**config.mk**
```make
export PLATFORM = ihp-sg13g2
export DESIGN_NAME = freelist_arb
export DESIGN_NICKNAME = d
export VERILOG_FILES = /design/src/rtl/freelist_arb_pkg.sv /design/src/rtl/freelist_arb_rr_pick.sv /design/src/rtl/freelist_arb.sv
export SDC_FILE = /design/constraint.sdc
export NUM_CORES = 1
export LEC_CHECK = 0
export BUFFER_PORTS_ARGS = -buffer_cell sg13g2_buf_2
export CORE_AREA = 24 24 142 145
export CTS_BUF_LIST = sg13g2_buf_4
export DETAILED_ROUTE_END_ITERATION = 16
export DIE_AREA = 0 0 166 169
export PLACE_DENSITY_LB_ADDON = 0.12
export SLEW_MARGIN = 20
export SYNTH_ARGS = -nofsm -noshare
export SYNTH_HDL_FRONTEND = slang
export SYNTH_HIERARCHICAL = 1
export SYNTH_SLANG_ARGS = --single-unit
```
**constraint.sdc**
```tcl
create_clock -name clk -period 2.2 [get_ports clk]
set_input_delay 0.11 -clock clk [delete_from_list [all_inputs] [get_ports clk]]
set_output_delay 0.11 -clock clk [all_outputs]
set_load 0.02 [all_outputs]
```
**src/rtl/freelist_arb_pkg.sv**
```systemverilog
// Shared types for the freelist arbiter: FSM state encoding.
package freelist_arb_pkg;

    typedef enum logic [1:0] {
        ARB_RUN     = 2'd0,
        ARB_FLUSH   = 2'd1,
        ARB_RECOVER = 2'd2
    } arb_state_t;

endpackage

```
**src/rtl/freelist_arb_rr_pick.sv**
```systemverilog
// Round-robin picker: selects the first K set bits of vec scanning from ptr
// with wrap, reporting each pick as one-hot plus index, and the next pointer.
module freelist_arb_rr_pick #(
    parameter int N  = 4,
    parameter int K  = 2,
    parameter int PW = (N > 1) ? $clog2(N) : 1
) (
    input  logic [N-1:0]          vec,
    input  logic [PW-1:0]         ptr,
    output logic [K-1:0][N-1:0]   sel,
    output logic [K-1:0]          valid,
    output logic [K-1:0][PW-1:0]  idx,
    output logic [PW-1:0]         next_ptr
);

    int pos;
    int cnt;

    always_comb begin
        sel      = '0;
        valid    = '0;
        idx      = '0;
        next_ptr = ptr;
        pos      = 0;
        cnt      = 0;
        for (int i = 0; i < N; i++) begin
            pos = int'(ptr) + i;
            if (pos >= N) pos = pos - N;
            if (vec[PW'(pos)] && cnt < K) begin
                for (int k = 0; k < K; k++) begin
                    if (k == cnt) begin
                        sel[k][PW'(pos)] = 1'b1;
                        valid[k]         = 1'b1;
                        idx[k]           = PW'(pos);
                    end
                end
                next_ptr = (pos == N - 1) ? '0 : PW'(pos + 1);
                cnt      = cnt + 1;
            end
        end
    end

endmodule

```
**src/rtl/freelist_arb.sv**
```systemverilog
// Round-robin arbiter and flush sequencer in front of a scalar freelist:
// shares read ports for allocation, write ports for tag return.
module freelist_arb
    import freelist_arb_pkg::*;
#(
    parameter int REQ   = 4,
    parameter int READ  = 2,
    parameter int WRITE = 2,
    parameter int DEPTH = 16,
    parameter int TAG   = $clog2(DEPTH)
) (
    input  logic                      clk,
    input  logic                      reset,
    input  logic                      flush,
    input  logic [REQ-1:0]            req,
    output logic [REQ-1:0]            gnt,
    output logic [REQ-1:0][TAG-1:0]   gnt_tag,
    input  logic [REQ-1:0]            ret_valid,
    input  logic [REQ-1:0][TAG-1:0]   ret_tag,
    output logic [REQ-1:0]            ret_ready,
    output logic [READ-1:0]           fl_re_,
    input  logic [READ-1:0][TAG-1:0]  fl_rd,
    input  logic [READ-1:0]           fl_v,
    input  logic                      fl_busy,
    output logic [WRITE-1:0]          fl_we_,
    output logic [WRITE-1:0][TAG-1:0] fl_wd,
    output logic                      fl_flush_,
    output logic [TAG:0]              out_cnt,
    output logic [1:0]                state_o
);

    localparam int PW = (REQ > 1) ? $clog2(REQ) : 1;
    localparam int CW = TAG + 2;

    arb_state_t state, state_next;
    logic       run;

    logic [PW-1:0] gnt_ptr, gnt_ptr_next;
    logic [PW-1:0] ret_ptr, ret_ptr_next;

    logic [READ-1:0][REQ-1:0]  a_sel;
    logic [READ-1:0]           a_valid;
    logic [READ-1:0][PW-1:0]   a_idx;
    logic [PW-1:0]             a_next;
    logic [WRITE-1:0][REQ-1:0] r_sel;
    logic [WRITE-1:0]          r_valid;
    logic [WRITE-1:0][PW-1:0]  r_idx;
    logic [PW-1:0]             r_next;

    logic                    alloc_en, ret_en;
    logic [READ-1:0]         port_gnt;
    logic [WRITE-1:0]        port_ret;
    logic [REQ-1:0]          gnt_next;
    logic [REQ-1:0][TAG-1:0] tag_next;
    logic [CW-1:0]           n_gnt, n_ret, cnt_sum;
    logic [TAG:0]            cnt_next;

    always_ff @(posedge clk) begin
        if (reset) state <= ARB_RUN;
        else       state <= state_next;
    end

    // A flush arriving in FLUSH or RECOVER is deliberately dropped.
    always_comb begin
        state_next = state;
        case (state)
            ARB_RUN:     if (flush) state_next = ARB_FLUSH;
            ARB_FLUSH:   state_next = ARB_RECOVER;
            ARB_RECOVER: state_next = ARB_RUN;
            default:     state_next = ARB_RUN;
        endcase
    end

    always_comb begin
        run       = (state == ARB_RUN);
        fl_flush_ = (state != ARB_FLUSH);
        state_o   = state;
    end

    freelist_arb_rr_pick #(.N(REQ), .K(READ), .PW(PW)) u_alloc_pick (
        .vec      (req),
        .ptr      (gnt_ptr),
        .sel      (a_sel),
        .valid    (a_valid),
        .idx      (a_idx),
        .next_ptr (a_next)
    );

    freelist_arb_rr_pick #(.N(REQ), .K(WRITE), .PW(PW)) u_ret_pick (
        .vec      (ret_valid),
        .ptr      (ret_ptr),
        .sel      (r_sel),
        .valid    (r_valid),
        .idx      (r_idx),
        .next_ptr (r_next)
    );

    // Pick k is bound to read port k; a pick whose port has no tag is skipped,
    // so the pointer follows the last pick that actually got a tag.
    always_comb begin
        alloc_en     = run && !fl_busy && !flush;
        gnt_next     = '0;
        tag_next     = '0;
        gnt_ptr_next = gnt_ptr;
        n_gnt        = '0;
        for (int k = 0; k < READ; k++) begin
            port_gnt[k] = alloc_en && a_valid[k] && fl_v[k];
            fl_re_[k]   = !port_gnt[k];
            n_gnt       = n_gnt + CW'(port_gnt[k]);
            if (port_gnt[k]) begin
                gnt_ptr_next = (a_idx[k] == PW'(REQ - 1)) ? '0 : a_idx[k] + PW'(1);
                for (int r = 0; r < REQ; r++) begin
                    if (a_sel[k][r]) begin
                        gnt_next[r] = 1'b1;
                        tag_next[r] = fl_rd[k];
                    end
                end
            end
        end
    end

    always_comb begin
        ret_en       = run && !flush;
        ret_ready    = '0;
        ret_ptr_next = ret_ptr;
        n_ret        = '0;
        for (int j = 0; j < WRITE; j++) begin
            port_ret[j] = ret_en && r_valid[j];
            fl_we_[j]   = !port_ret[j];
            fl_wd[j]    = port_ret[j] ? ret_tag[r_idx[j]] : '0;
            n_ret       = n_ret + CW'(port_ret[j]);
            if (port_ret[j]) ret_ready = ret_ready | r_sel[j];
        end
        if (port_ret[0]) ret_ptr_next = r_next;
    end

    // Excess returns clamp the outstanding count at zero.
    always_comb begin
        cnt_sum  = CW'(out_cnt) + n_gnt;
        cnt_next = (cnt_sum < n_ret) ? '0 : (TAG + 1)'(cnt_sum - n_ret);
    end

    always_ff @(posedge clk) begin
        if (reset) begin
            gnt     <= '0;
            gnt_tag <= '0;
            gnt_ptr <= '0;
            ret_ptr <= '0;
            out_cnt <= '0;
        end else begin
            gnt     <= gnt_next;
            gnt_tag <= tag_next;
            gnt_ptr <= gnt_ptr_next;
            ret_ptr <= ret_ptr_next;
            out_cnt <= (state == ARB_FLUSH) ? '0 : cnt_next;
        end
    end

endmodule

```
Yosys cells after proc, flatten, opt, wreduce, memory -nomap -nowiden
Index checks and enable logic that the tools add are counted.
{"block": "op_classes", "addsub": 28, "magnitude_cmp": 33, "n_eq_ne": 15, "muxes": 156, "bitwise": 11, "reduce_logical": 40}
{"op": "32-bit two-way mux", "count": 8}
{"op": "32-bit zero test", "count": 6}
{"op": "4-bit two-way mux", "count": 36}
{"op": "2-bit by 32-bit == test with 1-bit output (first input constant)", "count": 4}
{"op": "32-bit by 3-bit == test with 1-bit output (second input constant)", "count": 4}
{"op": "32-bit by 3-bit < comparator with 1-bit output (second input constant)", "count": 4}
{"op": "32-bit by 4-bit >= comparator with 1-bit output (second input constant)", "count": 3}
{"op": "32-bit by 4-bit subtractor with 32-bit output (second input constant)", "count": 3}
{"op": "2-bit two-way mux", "count": 37}
{"op": "32-bit by 2-bit adder with 32-bit output (second input constant)", "count": 2}
{"op": "1-bit two-way mux", "count": 48}
{"op": "8-bit two-way mux", "count": 6}
{"op": "4-bit bitwise OR", "count": 11}
{"op": "2-bit by 4-bit < comparator with 1-bit output (second input constant)", "count": 8}
{"op": "16-bit two-way mux", "count": 2}
{"op": "1-bit logical AND", "count": 23}
{"op": "1-bit binary-select mux with 2-bit select", "count": 8}
{"op": "4-bit binary-select mux with 2-bit select", "count": 2}
{"op": "1-bit demux with 2-bit select", "count": 8}
{"op": "2-bit by 1-bit >= comparator with 1-bit output (second input constant)", "count": 8}
{"op": "2-bit by 2-bit adder with 3-bit output (second input constant)", "count": 4}
{"op": "3-bit >= comparator (second input constant)", "count": 3}
{"op": "2-bit adder (second input constant)", "count": 4}
{"op": "2-bit by 1-bit subtractor with 2-bit output (second input constant)", "count": 4}
{"op": "other kinds (23)", "count": 37}
{"block": "word_totals", "regBits": 31, "inputBits": 38, "output_inout_bits": 44, "wordCells": 292}

Depth between registers and ports, before layout
Gate-level depths: netlist of the first run.
{"block": "logic_depth", "depth_word": 21, "depth_mapped": 11, "ltp_nobuf": 8}

Modules after synthesis
The synthesis of the first run kept the hierarchy.
{"module": "freelist_arb", "n_inst": 1, "cells_each": 225, "area_each_um2": 3664.5, "seq_area_each_um2": 1518.7}
{"module": "freelist_arb_rr_pick (u_alloc_pick)", "n_inst": 1, "cells_each": 114, "area_each_um2": 1133.9, "seq_area_each_um2": 0.0}
{"module": "freelist_arb_rr_pick (u_ret_pick)", "n_inst": 1, "cells_each": 106, "area_each_um2": 1073.9, "seq_area_each_um2": 0.0}

Worst setup path before layout of the first run
No wires, ideal clock.
{"block": "synth_path", "path_kind": "in2reg", "startpoint": "in ret_valid[3]", "endpoint": "reg out_cnt[2]", "setup_ps": 126, "t_arrival_ps": 1235, "required_ps": 2074, "path_slack_ps": 839, "path_stages": 11, "path_buffers": 3, "path_cell_list": "buf_8 -> buf_8 -> a21oi_1 -> o21ai_1 -> nor2b_1 -> buf_2 -> xor2_1 -> nand3_1 -> a21oi_1 -> a221oi_1 -> nand3b_1"}
{"block": "synth_between", "elab_chain_cells": 17, "word_cells_on_any_way": 45, "classes_between": "add/sub: 4; order compare: 4; eq/ne: 3; mux: 25; reduce/logical: 9"}
{"item": "start, declared", "line": "freelist_arb.sv:18", "text": "input logic [REQ-1:0] ret_valid,"}
{"item": "1-bit binary-select mux with 2-bit select", "line": "freelist_arb_rr_pick.sv:29", "text": "if (vec[PW'(pos)] && cnt < K) begin"}
{"item": "1-bit two-way mux (not written as such) (2 in series)", "line": "freelist_arb_rr_pick.sv:29"}
{"item": "1-bit two-way mux", "line": "freelist_arb_rr_pick.sv:29"}
{"item": "1-bit by 2-bit < comparator with 1-bit output", "line": "freelist_arb_rr_pick.sv:29"}
{"item": "1-bit logical AND", "line": "freelist_arb_rr_pick.sv:29"}
{"item": "32-bit two-way mux", "line": "freelist_arb_rr_pick.sv:29"}
{"item": "32-bit by 3-bit < comparator with 1-bit output", "line": "freelist_arb_rr_pick.sv:29"}
{"item": "1-bit logical AND", "line": "freelist_arb_rr_pick.sv:29"}
{"item": "32-bit two-way mux", "line": "freelist_arb_rr_pick.sv:29"}
{"item": "32-bit by 3-bit < comparator with 1-bit output or 2-bit by 32-bit == test with 1-bit output (tied branches)", "line": "freelist_arb_rr_pick.sv:29, freelist_arb_rr_pick.sv:31"}
{"item": "1-bit logical AND or 1-bit two-way mux (tied branches)", "line": "freelist_arb_rr_pick.sv:29, freelist_arb_rr_pick.sv:31"}
{"item": "2-bit two-way mux *", "line": "freelist_arb_rr_pick.sv:29"}
{"item": "net r_valid[1]", "line": "freelist_arb.sv:46", "text": "logic [WRITE-1:0] r_valid;"}
{"item": "1-bit logical AND *", "line": "freelist_arb.sv:128", "text": "port_ret[j] = ret_en && r_valid[j];"}
{"item": "1-bit by 1-bit adder with 2-bit output *", "line": "freelist_arb.sv:131", "text": "n_ret = n_ret + CW'(port_ret[j]);"}
{"item": "6-bit by 2-bit < comparator with 1-bit output", "line": "freelist_arb.sv:140", "text": "cnt_next = (cnt_sum < n_ret) ? '0 : (TAG + 1)'(cnt_sum - n_ret);"}
{"item": "3-bit OR reduction (no line)"}
{"item": "end signal, assigned", "line": "freelist_arb.sv:155", "text": "out_cnt <= (state == ARB_FLUSH) ? '0 : cnt_next;"}
{"item": "end, declared", "line": "freelist_arb.sv:28", "text": "output logic [TAG:0] out_cnt,"}
The timed path passes the listed nets; every way through them passes the cells marked *. The select of a mux whose other input is x is not followed.
A chain may end at the register's enable or synchronous reset.

==> key figures, run 1 <==
Setup path
  – Worst setup EP type: output pin
  – CP cell instances: buf_1 > inv_1 > nor3_1 > nor2_1 > nor2_1 > mux4_1 > and2_1 > buf_2
  – Cell with the largest stage delay on the worst path: mux4_1
  – CP endpoint: fl_wd[3]
  – Worst-path maximum fanout: 7
  – Critical path buffers and inverters: 3
  – Critical path arrival: 1.73 ns
  – Critical Path Source: ret_ptr[1]
  – RR Endpoint: gnt_ptr[1]
  – Slowest stage delay, CP: approximately 0.32 ns
  – Worst R2R Setup Slack: slightly below 0.8 ns
  – Crit path top cell by count: nor2_1
  – Reg2reg start: gnt_ptr[1]
  – Critical Path RT: 2.09 ns
  – CP Class: flip-flop to output pin
  – Reg2Reg Depth: 8
  – Startpoint Class: flip-flop
  – Family with the most delay on the worst path: simple AND/OR/NAND/NOR gates
  – Stages on worst setup path: 8

Cells and area
  – Commonest cells after routing, fill and taps aside: buf_2 (79), nand2_1 (41), a21oi_1 (39), nor2_1 (36)
  – Final #Nets: 577
  – Layout cell share with drive strength beyond 1: 0.191
  – Most common cell after layout, fill and taps aside: buf_2
  – Layout area overhead: 13.3%
  – Ant diodes: 0
  – FILL cells: a little under 900

Synth
  – Syn Inst Count: 423
  – Synth Warn #: 5
  – Mapped Area: between 5000 and 6000 um2
  – Avg Inst Size Synth: 13.4 um2

Outcome
  – Status: completed

Power and ir drop
  – Switching Fraction: 0.249
  – Internal power: 1100 uW
  – Final Power: 1460 uW
  – Clock power share: 0.200
  – Sw Pwr: 365 uW
  – Sequential power share: 0.542
  – Worst vdd ir: 3350 uV
  – Power per cell area: around 230 nW/um2
  – Share of total power in combinational logic: 0.257
  – Static leakage: approximately 0.48 uW

Drt
  – DRT antenna net count: 0
  – Highest Signal Layer: Metal4
  – Metal4 Wirelength: 362 um
  – Vias: 3,130
  – Aggregate routed wire length: 12.7 mm
  – Metal3 routed WL: ~5.7 mm
  – Drt initial violations: 241
  – Vias per cell: 5.82
  – Metal2 WL: 6.68 mm
  – First-pass DRT Iterations: 4
  – WL/cell: 23.7 um
  – # DRC: 0

Floorplan
  – Num rows: 31
  – Tap Count: 0
  – Vert. Die Dim: 169 um
  – DIE WIDTH: around 170 um
  – Initial core utilization: 0.410
  – Core Area: around 14,000 um2
  – Io pins: 82
  – DIE AREA: 28,100 um2

Timing
  – Clk_skew: 0.0103 ns
  – Final Cycle Share: 0.837
  – Slew @ Worst Pin: 0.399 ns
  – RSZ-0062 raised after global routing: false
  – Number of max-slew violations in the final report: 0
  – Max-fanout violation count: 0
  – Final setup violation count: 0
  – Total negative slack: 0 ns
  – Final hold vios: 0
  – Slew headroom: 0.841
  – Min Tclk post-route: around 1.8 ns
  – FMAX: approximately 540 MHz

Clocking
  – Post-CTS sizing: 0
  – Post-CTS setup buffer count: 0
  – Clock Latency Late Sink: 0.23 ns
  – Clock-pin transition on the worst setup and hold timing paths: 0.04 ns
  – CTS tree: done
  – Hold-fix buffers, CTS: 0
  – H-Tree Depth: 3
  – Clk sink count: 31
  – Longest Clk Path Bufs: 2
  – Root buffer cell: buf_4
  – Cts bufs inserted: 9

Global routing
  – Initial antenna violation count: 0
  – GRT overflow: 0
  – Vias in the first global route: 3,255
  – Largest net degree at the start of global routing: 9
  – GRT Overall Usage: 0.0616
  – First-pass GRT wire length: about 20 mm

Placement
  – Number of port buffers: 79
  – Post-DP HPWL: between 10 and 15 mm
  – Placer congestion estimate: 0.496

Hold path
  – Hold Crit Start: flush
  – Hold Crit Class: primary input to flip-flop

Run
  – Max Cap Viol: 0
-- per-layer routing --
metal | GRT usage | up-vias
Metal1 | - | 1693
Metal3 | 0.0992 | 69
Metal5 | 0 | -
Metal4 | 0 | 0
Metal2 | 0.153 | 1368
-- worst min-delay path by stage --
stage	end	slack (ns)	cells after the start
detailed placement	state_o[0]	0.31	3
finish	state_o[0]	0.09	3
global route	gnt_tag[5]	0.07	3
CTS	gnt_tag[6]	0.07	3
floorplan	state_o[0]	0.19	2
global placement	state_o[0]	0.31	3
-- power groups by stage --
| stage | combinational, uW | clock [uW] | sequential, uW |
|---|---|---|---|
| final | 376 | 293 | 794 |
| after global placement | 373 | 0 | 802 |
| after detailed placement | 373 | 0 | 803 |
| after global routing | 417 | 327 | 795 |
| after floorplan | 292 | 0 | 805 |
| after CTS | 374 | 305 | 793 |
-- sequential cells by signal (all words and copies together) (netlist names) --
register,cells
out_cnt,5
gnt_tag,16
ret_ptr,2
state_o,2
gnt,4
gnt_ptr,2
-- worst reg2reg max path: cells and delay by family, from the launching register on --
kind                   cells  stage delay, ns
AO/OA/AOI/OAI              2            0.31
XOR/XNOR                   1            0.17
buffers and inverters      2            0.33
flip-flops                 1            0.21
multiplexers               1            0.11
AND/OR/NAND/NOR            2            0.14
-- metrics by stage --
stage	hold WS [ns]	cell area (um2)	instances	setup WS, ns	utilization
after floorplan	0.194	5920	459	0.839	-
after global placement	0.307	6270	528	0.462	0.455
after detailed placement	0.307	6270	528	0.467	0.455
after CTS	0.0719	6410	538	0.339	0.465
after global routing	0.0702	6410	538	0.201	0.465
final	0.0862	6410	538	0.359	0.465
-- area by class of cell --
type,instances,area [um2],area share
Multi-Input combinational cell,322,3390,0.528
Sequential cell,31,1520,0.237
Timing Repair Buffer,110,942,0.147
Tie cell,39,283,0.0442
Inverter,26,143,0.0224
Clock buffer,9,131,0.0204
Clock inverter,1,5.44,0.000849
No activity file was read; power rests on OpenSTA's default activity.
==> run 2, diff against run 1 <==
- clock period: 2.2 -> 1.5 ns (I/O delays scaled with it)
==> key figures, run 2 (synthesis results as in run 1) <==
Outcome
  – Status: completed

Floorplan
  – Core Area: 13,800 um2 (unchanged)
  – DIE AREA: 28,100 um2 (unchanged)
  – Initial core utilization: 0.410 (unchanged)
  – Tap Count: 0 (unchanged)
  – DIE WIDTH: 166 um (unchanged)
  – Num rows: 31 (unchanged)
  – Vert. Die Dim: 169 um (unchanged)
  – Io pins: 82 (unchanged)

Setup path
  – Critical Path Source: ret_ptr[0]
  – Critical Path RT: 1.42 ns (-0.67 ns)
  – Reg2reg start: state_o[1]
  – Cell with the largest stage delay on the worst path: dfrbpq_2
  – Critical path arrival: 1.34 ns (-0.39 ns)
  – CP Class: flip-flop to output pin
  – Slowest stage delay, CP: 0.23 ns (-0.09 ns)
  – Family with the most delay on the worst path: buffers and inverters
  – Worst setup EP type: output pin
  – Startpoint Class: flip-flop
  – Critical path buffers and inverters: 4 (+1)
  – Worst-path maximum fanout: 6 (-1)
  – CP cell instances: buf_1 > inv_2 > a21oi_1 > a21oi_1 > nor4_1 > buf_2 > mux4_1 > and2_1 > buf_2

Run
  – Max Cap Viol: 0 (unchanged)

Timing
  – Final hold vios: 0 (unchanged)
  – FMAX: 705 MHz
  – Slew @ Worst Pin: 0.367 ns (-0.0320 ns)
  – Total negative slack: 0 ns (unchanged)
  – Min Hold Slack: 0.0440 ns (-0.0422 ns)
  – Clk_skew: 0.00346 ns (-0.00683 ns)
  – Final Cycle Share: 0.946
  – RSZ-0062 raised after global routing: true
  – Final setup violation count: 0 (unchanged)
  – Min Tclk post-route: ~1.4 ns
  – Number of max-slew violations in the final report: 0 (unchanged)
  – Slew headroom: 0.854 (+0.0127)
  – Max-fanout violation count: 0 (unchanged)
  – Final worst setup slack: 0.0810 ns (-0.278 ns)

Clocking
  – Clk sink count: 31 (unchanged)
  – H-Tree Depth: 3 (unchanged)
  – Cts bufs inserted: 9 (unchanged)
  – CTS tree: done
  – Clock Latency Late Sink: 0.22 ns (about the same)
  – Root buffer cell: buf_4
  – Clock-pin transition on the worst setup and hold timing paths: 0.04 ns (about the same)
  – Longest Clk Path Bufs: 2 (unchanged)
  – Hold-fix buffers, CTS: 0 (unchanged)

Power and ir drop
  – Worst vdd ir: 5150 uV (+54%)
  – Power per cell area: 324 nW/um2 (+42%)
  – Final Power: 2180 uW (+49%)
  – Static leakage: 0.463 uW (-3.3%)

Hold path
  – Hold Crit Start: flush
  – Hold Crit Class: primary input to flip-flop

Cells and area
  – Biggest regs: gnt_tag: 16 flops, out_cnt: 5 flops, gnt: 4 flops
  – Ant diodes: 0 (unchanged)
  – Commonest cells after routing, fill and taps aside: buf_2 (85), buf_1 (55), nand2_1 (41), a21oi_1 (39), nor2_1 (35)
  – Max reg flops: 16 (unchanged)
  – Final #Nets: 610 (+5.7%)
  – Most common cell after layout, fill and taps aside: buf_2
  – Util after Layout: 0.488 (+0.0230)
  – Layout cell share with drive strength beyond 1: 0.212 (+0.0205)
  – Biggest register: gnt_tag
  – Layout area overhead: 18.9%

Placement
  – Number of port buffers: 79 (unchanged)
  – Post-DP HPWL: 10.8 mm (+1.8%)
  – Placer congestion estimate: 0.495 (-0.14%)
  – Pre-CTS setup slack: 0.0395 ns (-0.427 ns)

Drt
  – Aggregate routed wire length: 13.2 mm (+3.8%)
  – Metal3 routed WL: 5.86 mm (+2.9%)
  – # DRC: 0 (unchanged)
  – Drt initial violations: 291 (+21%)
  – First-pass DRT Iterations: 4 (unchanged)
  – Metal4 Wirelength: 294 um (-19%)
  – Vias per cell: 5.86 (+0.72%)
  – WL/cell: 23.2 um (-2.2%)
  – Metal2 WL: 7.06 mm (+5.8%)
  – Vias: 3,346 (+6.9%)
  – DRT antenna net count: 0 (unchanged)

Global routing
  – Largest net degree at the start of global routing: 9 (unchanged)
  – Initial antenna violation count: 0 (unchanged)
  – GRT overflow: 0 (unchanged)
  – First-pass GRT wire length: 21.0 mm (+3.7%)
  – GRT Overall Usage: 0.0634 (+0.00188)
  – Vias in the first global route: 3,316 (+1.9%)
==> run 2: cell types whose count changed in the layout (fill, tap and decap cells not counted), sizes merged <==
cell,previous run,this run
buf,119,152
==> run 2: stage by stage <==
stage | instances | cell area (um2)
4_1_cts | 563 | 6630
3_3_place_gp | 551 | 6470
3_5_place_dp | 551 | 6470
2_1_floorplan | 459 | 5920
5_1_grt | 571 | 6730
6_report | 571 | 6730
==> run 2: timing repair <==
action	in CTS	in global routing
setup buffers	2	8
pin swaps	0	5
cloned	0	0
resized for setup	4	9
setup endpoints to repair	8	11
==> run 2: final timing paths <==
path | to | slack, ns | cells past startpoint
hold reg to reg | ret_ptr[0] | 0.36 | 2
setup reg to reg | out_cnt[2] | 0.18 | 8
hold / removal | state_o[0] | 0.04 | 3
setup / recovery | fl_wd[5] | 0.08 | 9
==> run 2: power breakdown <==
group | internal (uW) | switching [uW]
Sequential | 1150 | 18.7
Combinational | 273 | 322
Clock | 221 | 195
==> run 2: worst register-to-register path, stage by stage, from the launching register on <==
cell	delay, ns
dfrbpq_1	0.21
buf_1	0.11
nor3_2	0.11
buf_1	0.17
nand4_1	0.14
o21ai_1	0.11
buf_1	0.14
a221oi_1	0.11
nand3b_1	0.11
==> run 2: area by class of cell <==
| type | count | area (um2) |
|---|---|---|
| Fill cell | 889 | 7050 |
| Inverter | 26 | 149 |
| Multi-Input combinational cell | 322 | 3400 |
| Timing Repair Buffer | 143 | 1230 |
| Clock inverter | 1 | 5.44 |
| Clock buffer | 9 | 131 |
| Tie cell | 39 | 283 |
| Sequential cell | 31 | 1520 |
==> run 2: routing by layer <==
layer   GRT usage  part of all wire
Metal2      0.159              0.53
Metal5          0           0.00023
Metal3      0.102              0.44
Metal4          0             0.022
